$ cat src/rtl/counter_pkg.sv
// Shared constants and elaboration helpers for the parametrised counter family.
package counter_pkg;

  localparam int CNT_WRAP = 0;
  localparam int CNT_SAT  = 1;

  localparam logic DIR_UP   = 1'b0;
  localparam logic DIR_DOWN = 1'b1;

  // Number of bits needed to hold the values 0..value-1.
  function automatic int clog2(input longint unsigned value);
    longint unsigned reach;
    int bits;
    reach = 64'd1;
    bits  = 0;
    while (reach < value) begin
      reach = reach << 1;
      bits++;
    end
    return bits;
  endfunction

endpackage

$ cat src/rtl/updown_next.sv
// Next-count and overflow/underflow event logic for the up/down counter.
module updown_next
  import counter_pkg::*;
#(
  parameter int              WIDTH    = 4,
  parameter longint unsigned MAX_VAL  = (64'd1 << WIDTH) - 1,
  parameter int              SATURATE = CNT_WRAP
) (
  input  logic [WIDTH-1:0] count_i,
  input  logic             up_down_i,
  input  logic             en_i,
  output logic [WIDTH-1:0] next_o,
  output logic             ovf_o,
  output logic             udf_o
);

  localparam logic [WIDTH-1:0] MaxW   = WIDTH'(MAX_VAL);
  localparam logic [WIDTH:0]   MaxExt = (WIDTH+1)'(MAX_VAL);
  localparam logic [WIDTH:0]   OneExt = (WIDTH+1)'(1);

  logic [WIDTH:0] sumUp;
  logic [WIDTH:0] diffDown;
  logic           hitMax;
  logic           hitMin;

  // One extra bit so a non-power-of-two bound is detected instead of relying on rollover.
  assign sumUp    = {1'b0, count_i} + OneExt;
  assign diffDown = {1'b0, count_i} - OneExt;
  assign hitMax   = (sumUp > MaxExt);
  assign hitMin   = diffDown[WIDTH];

  always_comb begin
    next_o = count_i;
    ovf_o  = 1'b0;
    udf_o  = 1'b0;
    if (en_i) begin
      if (up_down_i == DIR_UP) begin
        if (hitMax) begin
          ovf_o  = 1'b1;
          next_o = (SATURATE == CNT_SAT) ? MaxW : '0;
        end else begin
          next_o = sumUp[WIDTH-1:0];
        end
      end else begin
        if (hitMin) begin
          udf_o  = 1'b1;
          next_o = (SATURATE == CNT_SAT) ? '0 : MaxW;
        end else begin
          next_o = diffDown[WIDTH-1:0];
        end
      end
    end
  end

endmodule

$ cat src/rtl/updown_counter_param.sv
// Parametrised up/down counter with load, enable, wrap/saturate and event pulses.
module updown_counter_param
  import counter_pkg::*;
#(
  parameter int              WIDTH    = 4,
  parameter longint unsigned MAX_VAL  = (64'd1 << WIDTH) - 1,
  parameter int              SATURATE = CNT_WRAP
) (
  input  logic             clk,
  input  logic             reset,
  input  logic             en,
  input  logic             up_down,
  input  logic             load,
  input  logic [WIDTH-1:0] load_val,
  output logic [WIDTH-1:0] counter,
  output logic             at_max,
  output logic             at_min,
  output logic             ovf,
  output logic             udf
);

  if (WIDTH < 1 || WIDTH > 32) begin : g_bad_width
    $error("updown_counter_param: WIDTH must be within 1..32");
  end

  if (clog2(MAX_VAL + 64'd1) > WIDTH) begin : g_bad_max
    $error("updown_counter_param: MAX_VAL does not fit in WIDTH bits");
  end

  localparam logic [WIDTH-1:0] MaxW = WIDTH'(MAX_VAL);

  logic [WIDTH-1:0] counter_q, counter_d;
  logic             ovf_q, ovf_d;
  logic             udf_q, udf_d;
  logic [WIDTH-1:0] stepNext;
  logic             stepOvf;
  logic             stepUdf;

  updown_next #(
    .WIDTH    (WIDTH),
    .MAX_VAL  (MAX_VAL),
    .SATURATE (SATURATE)
  ) u_next (
    .count_i   (counter_q),
    .up_down_i (up_down),
    .en_i      (en),
    .next_o    (stepNext),
    .ovf_o     (stepOvf),
    .udf_o     (stepUdf)
  );

  // Load wins over counting and clamps out-of-range values to the top of the range.
  always_comb begin
    counter_d = stepNext;
    ovf_d     = stepOvf;
    udf_d     = stepUdf;
    if (load) begin
      counter_d = (load_val > MaxW) ? MaxW : load_val;
      ovf_d     = 1'b0;
      udf_d     = 1'b0;
    end
  end

  always_ff @(posedge clk) begin
    if (!reset) begin
      counter_q <= '0;
      ovf_q     <= 1'b0;
      udf_q     <= 1'b0;
    end else begin
      counter_q <= counter_d;
      ovf_q     <= ovf_d;
      udf_q     <= udf_d;
    end
  end

  assign counter = counter_q;
  assign ovf     = ovf_q;
  assign udf     = udf_q;
  assign at_max  = (counter_q == MaxW);
  assign at_min  = (counter_q == '0);

endmodule

$ cat config.mk
export PLATFORM = asap7
export DESIGN_NAME = updown_counter_param
export DESIGN_NICKNAME = d
export VERILOG_FILES = /design/src/rtl/counter_pkg.sv /design/src/rtl/updown_next.sv /design/src/rtl/updown_counter_param.sv
export SDC_FILE = /design/constraint.sdc
export NUM_CORES = 1
export LEC_CHECK = 0
export BUFFER_PORTS_ARGS = -buffer_cell BUFx4_ASAP7_75t_R
export CORE_MARGIN = 2
export CORE_UTILIZATION = 30
export CORNER = WC
export CTS_CLUSTER_SIZE = 14
export DETAILED_ROUTE_END_ITERATION = 8
export HOLD_SLACK_MARGIN = 12.0
export PLACE_DENSITY = 0.66
export SYNTH_ARGS = -nofsm -noshare
export SYNTH_HDL_FRONTEND = slang
export SYNTH_HIERARCHICAL = 1
export SYNTH_MINIMUM_KEEP_SIZE = 0
export SYNTH_SLANG_ARGS = --single-unit
$ cat constraint.sdc
# times in ps, capacitances in fF
create_clock -name clk -period 344 [get_ports clk]
set_clock_uncertainty 5 [all_clocks]
set_input_delay 103.2 -clock clk [delete_from_list [all_inputs] [get_ports clk]]
set_output_delay 103.2 -clock clk [all_outputs]
set_load 1 [all_outputs]
==> results.json, run 1 <==
{
  "post-route-util_pct": 55.7,
  "core_area_um2": 17.3,
  "portBuffers": 16,
  "r2r-end": "counter[1]$_SDFF_PN0_",
  "slew_headroom_pct": 80.6,
  "drt-total-wl_um": 125,
  "synth_seq_cells": 6,
  "vias": 479,
  "ys_types": 12,
  "crit_buf_inv": 3,
  "clock-sinks": 6,
  "drtIter0Drc": 12,
  "antenna_left": 0,
  "grt_pass1_vias": 510,
  "clk_latency_ps": 51,
  "rrSetupSlack_ps": -24,
  "syn2layout_area_growth_pct": 67.9,
  "clk_pin_slew_worst_paths_ps": 19,
  "fin_setup_tns_ps": -105,
  "diodes": 0,
  "maxCapViolations": 0,
  "gp_congestion": 0.505,
  "dp_hpwl_um": 111,
  "tightest_slew_ps": 62.1,
  "clock_path_buffers": 2,
  "dp_slack_ps": -24.6,
  "setup_viol": 6,
  "synth_nets": 58,
  "leakage_uw": 0.139,
  "dieArea_um2": 70.1,
  "row_count": 15,
  "violations": "setup timing",
  "io_pins": 17,
  "drtPass1Iterations": 2,
  "netlist_area_um2": 5.73,
  "ctsHoldBuffers": 0,
  "power_uw": 49.5,
  "cts_root_buffer": "BUFx2",
  "crit_chain": "BUFx3 -> OR4x1 -> INVx1 -> BUFx4f",
  "internal-power_uw": 36.5,
  "p_sw_share_pct": 25.9,
  "combinationalPowerShare_pct": 38.9,
  "p_sw_uw": 12.8,
  "worstReg2RegStart": "counter[0]$_SDFF_PN0_",
  "fill_cells": 101,
  "cp_max_fo": 2,
  "peakVddDrop_uv": 1970,
  "design_area_um2": 9.62,
  "numCtsBuffers": 3,
  "cp_top_family": "flip-flops",
  "drive_above_1_share_pct": 62.5,
  "final-seq-area_um2": 1.75,
  "seqPwrFrac_pct": 36.5,
  "multi_input_area_um2": 3.41,
  "arrival_ps": 268,
  "cts_max_level": 1,
  "drc": 0,
  "timing.final.crit_share_pct": 109,
  "crit_type": "reg -> out",
  "avgViaCountPerCell": 4.35,
  "period_minus_slack_ps": 376,
  "drv_slew": 0,
  "startpoint_type": "flop",
  "min_path_type": "in -> reg",
  "status": "complete, but fails checks",
  "power.density_nw_per_um2": 5140,
  "min_to": "udf$_SDFF_PP0_",
  "clock.fmax_ghz": 2.66,
  "avgRoutedWirePerCell_um": 1.14,
  "grt_max_degree": 7,
  "yosysWarnings": 33,
  "die_y_um": 8.37,
  "end_kind": "primary output",
  "clkPwrFrac_pct": 24.6,
  "slowest_delay_ps": 80,
  "worst_slack_ps": -31.8,
  "grt_pass1_wl_um": 209,
  "critPathSlowestCell": "DFFHQNx1",
  "initial_core_util_pct": 33.2,
  "die_x_um": 8.37,
  "grt_overflow": 0,
  "syn_area_per_cell_um2": 0.117,
  "placed_area_um2": 8.84,
  "final_nets": 91,
  "grtUsageTotal_pct": 2.43,
  "reg2reg_depth": 9,
  "cp_data_required_time_ps": 236,
  "seq_area_frac_synth_pct": 30.5,
  "cts_tree": "built",
  "rsz0062_at_grt": "true",
  "hold_start": "reset",
  "min_path_cells": 2,
  "finalHoldViolations": 0,
  "netlist_instances": 49
}
[Yosys cell counts]
cell type,count,area share [%]
INVx1,9,6.9
AND3x1,6,9.2
DFFHQNx1,6,31
AND2x2,5,7.6
AND2x4,4,10
AO21x1,4,6.1
INVx2,4,4.1
AND4x1,3,5.3
XNOR2x1,3,9.2
OA21x2,2,3.6
XOR2x2,2,5.6
OR4x1,1,1.8
[cells in the final DEF, fill, tap and decap left out, drive strengths merged]
cell | Yosys | routed
DFFHQN | 6 | 6
INV | 13 | 13
AND3 | 6 | 6
XNOR2 | 3 | 3
AO21 | 4 | 4
BUF | 0 | 31
OR4 | 1 | 1
XOR2 | 2 | 2
AND4 | 3 | 3
OA21 | 2 | 2
AND2 | 9 | 9
[worst max path at each step]
stage                                     start                     to  slack, ps  cells after the start
after floorplan           counter[1]$_SDFF_PN0_  counter[3]$_SDFF_PN0_          3                      7
after global placement                  up_down  counter[3]$_SDFF_PN0_        -20                      7
after detailed placement                up_down  counter[3]$_SDFF_PN0_        -25                      7
after CTS                 counter[2]$_SDFF_PN0_                 at_max        -34                      4
after global routing      counter[2]$_SDFF_PN0_                 at_max        -41                      4
final                     counter[2]$_SDFF_PN0_                 at_max        -32                      4
[kinds of logic after synthesis]
group	after synthesis	synth area share, %
AO/OA/AOI/OAI	6	9.67
XOR/XNOR	5	14.8
buffers and inverters	13	10.9
flip-flops	6	30.5
AND/OR/NAND/NOR	19	34.1
[flip-flops by register name, summed over array words and instances (netlist names)]
name     cells
counter      4
ovf          1
udf          1
[power by group through the flow]
| stage | Sequential [µW] | Clock [µW] | Combinational, µW |
|---|---|---|---|
| 5_1_grt | 18.0 | 13.3 | 20.1 |
| 2_1_floorplan | 18.5 | 0 | 9.95 |
| 3_3_place_gp | 18.5 | 0 | 17.2 |
| 6_report | 18.0 | 12.2 | 19.3 |
| 3_5_place_dp | 18.5 | 0 | 17.3 |
| 4_1_cts | 18.0 | 12.5 | 19.2 |
[layer usage]
layer  part of all wire (%)  GRT usage, %  wire, µm  vias up
M7                        0             0         0        -
M1                        -             -         -      211
M6                        0             0         0        0
M3                       44          4.70        55       23
M2                       37          4.04        46      237
M4                       13          2.44        16        8
M5                      4.8         0.784         6        0
[final cells by class]
type	count	share of cell area, %
inverter	13	7.12
sequential	6	18.2
tap	30	9.09
multi-input combinational	30	35.5
clock buffer	3	2.27
timing repair buffer	28	27.9
[worst register-to-register path: cells and delay by family (launching register included)]
kind,cells,stage delay (ps)
DFF,1,80
and+or+nand+nor,2,56
buffers and inverters,4,102
xor gates and xnor gates,2,78
AOI/OAI and AO/OA,1,32
[stage by stage]
step                hold WS, ps  std cells
global route               92.7        110
finish                     95.2        110
floorplan                   102         49
global placement            128        103
detailed placement          127        103
CTS                        94.7        109
[what timing repair did]
item	CTS	global route
setup buffers	4	1
setup endpoints to repair	3	5
gates resized for setup	13	0
pin swaps	2	1
gates cloned	0	0
Power figures use the tool's default switching activity.
==> run 2, diff against run 1 <==
- MAX_ROUTING_LAYER: default -> M5
==> results.json, run 2 (synthesis gave the netlist of run 1 again) <==
{
  "crit_buf_inv": 3,
  "initial_core_util_pct": 33.2,
  "dieArea_um2": 70.1,
  "clk_pin_slew_worst_paths_ps": 19,
  "clock_path_buffers": 2,
  "drv_slew": 0,
  "grt_pass1_wl_um": 206,
  "gp_congestion": 0.519,
  "grt_max_degree": 7,
  "vias": 466,
  "rsz0062_at_grt": "true",
  "wl_m4_um": 15,
  "critPathSlowestCell": "DFFHQNx1",
  "slowest_delay_ps": 80,
  "end_kind": "primary output",
  "wl_m3_um": 51,
  "core_area_um2": 17.3,
  "holdWs_ps": 95.1,
  "power_uw": 49.5,
  "crit_chain": "BUFx3 -> OR4x1 -> INVx1 -> BUFx4f",
  "arrival_ps": 268,
  "worst_slack_ps": -31.8,
  "final_nets": 91,
  "drtIter0Drc": 10,
  "placed_area_um2": 8.84,
  "numCtsBuffers": 3,
  "clock.fmax_ghz": 2.66,
  "portBuffers": 16,
  "grtUsageTotal_pct": 3.17,
  "wl_m2_um": 47,
  "final_cell_mix": "BUFx4 (13), BUFx2 (10), INVx1 (7)",
  "cts_tree": "built",
  "slew_headroom_pct": 80.6,
  "power.density_nw_per_um2": 5140,
  "die_y_um": 8.37,
  "clk_latency_ps": 51,
  "avgRoutedWirePerCell_um": 1.13,
  "leakage_uw": 0.139,
  "avgViaCountPerCell": 4.24,
  "drt-total-wl_um": 124,
  "cts_max_level": 1,
  "largest_reg_flops": 4,
  "status": "complete, but fails checks",
  "drtPass1Iterations": 2,
  "startpoint_type": "flop",
  "design_area_um2": 9.62,
  "drive_above_1_share_pct": 62.5,
  "crit_type": "reg -> out",
  "grt_pass1_vias": 518,
  "fill_cells": 101,
  "dp_slack_ps": -24.7,
  "final-seq-area_um2": 1.75,
  "io_pins": 17,
  "setup_viol": 6,
  "fin_setup_tns_ps": -103,
  "cp_max_fo": 2,
  "die_x_um": 8.37,
  "cts_root_buffer": "BUFx2",
  "row_count": 15,
  "cp_top_family": "flip-flops",
  "grt_overflow": 0,
  "finalHoldViolations": 0,
  "layout_commonest_cell": "BUFx4",
  "period_minus_slack_ps": 376,
  "timing.final.crit_share_pct": 109,
  "min_path_type": "in -> reg",
  "tightest_slew_ps": 61.9,
  "ctsHoldBuffers": 0,
  "diodes": 0,
  "dp_hpwl_um": 110,
  "drc": 0,
  "syn2layout_area_growth_pct": 67.9,
  "cp_data_required_time_ps": 236,
  "antenna_left": 0,
  "clock-sinks": 6,
  "violations": "setup timing",
  "maxCapViolations": 0,
  "multi_input_area_um2": 3.41,
  "peakVddDrop_uv": 1970
}
-- run 2: cell counts in the layout (fill, tap and decap cells not counted) --
Identical to the previous run, type by type.
-- run 2: worst register-to-register path: cells and delay by family (launching register included) --
family	cells	stage delay, ps
xor+xnor	2	77
buf+inv	4	102
simple gates	2	56
flops	1	80
compound gates	1	32
-- run 2: where the power goes --
group / leakage, µW / internal, µW / switching [µW] / total (µW)
Clock: 0.00283 / 6.87 / 5.31 / 12.2
Combinational: 0.120 / 12.2 / 7.00 / 19.3
Sequential: 0.0162 / 17.5 / 0.540 / 18.0
Total: 0.139 / 36.5 / 12.8 / 49.5
-- run 2: final cells by class --
class	instances	share of cell area, %
inverters	13	7.12
repair buffers	28	27.9
multi-input cells	30	35.5
flip-flops and latches	6	18.2
well taps	30	9.09
clock buffers	3	2.27
-- run 2: path summary, 6_finish.rpt --
| kind | startpoint | to | slack (ps) | cells after the start |
|---|---|---|---|---|
| setup reg to reg | counter[0]$_SDFF_PN0_ | counter[1]$_SDFF_PN0_ | -23 | 9 |
| setup / recovery | counter[2]$_SDFF_PN0_ | at_max | -32 | 4 |
| hold / removal | reset | udf$_SDFF_PP0_ | 95 | 2 |
| hold reg to reg | counter[3]$_SDFF_PN0_ | ovf$_SDFF_PP0_ | 127 | 3 |
-- run 2: what timing repair did --
action | in CTS | in global routing
setup buffers | 4 | 1
pin swaps | 2 | 1
endpoints found under the setup margin | 3 | 5
gates resized for setup | 13 | 0
-- run 2: through the flow --
stage / utilization, % / cells
after floorplan: - / 49
after global placement: 51.1 / 103
after detailed placement: 51.1 / 103
after CTS: 55.3 / 109
after global routing: 55.7 / 110
final: 55.7 / 110
-- run 2: per-layer routing --
layer | track usage [%] | vias to the layer above | share of wire, %
M5 | 1.21 | 0 | 8.1
M7 | - | - | 0
M6 | - | 0 | 0
M2 | 4.29 | 222 | 38
M3 | 4.39 | 25 | 41
M4 | 2.20 | 8 | 12
M1 | - | 211 | -
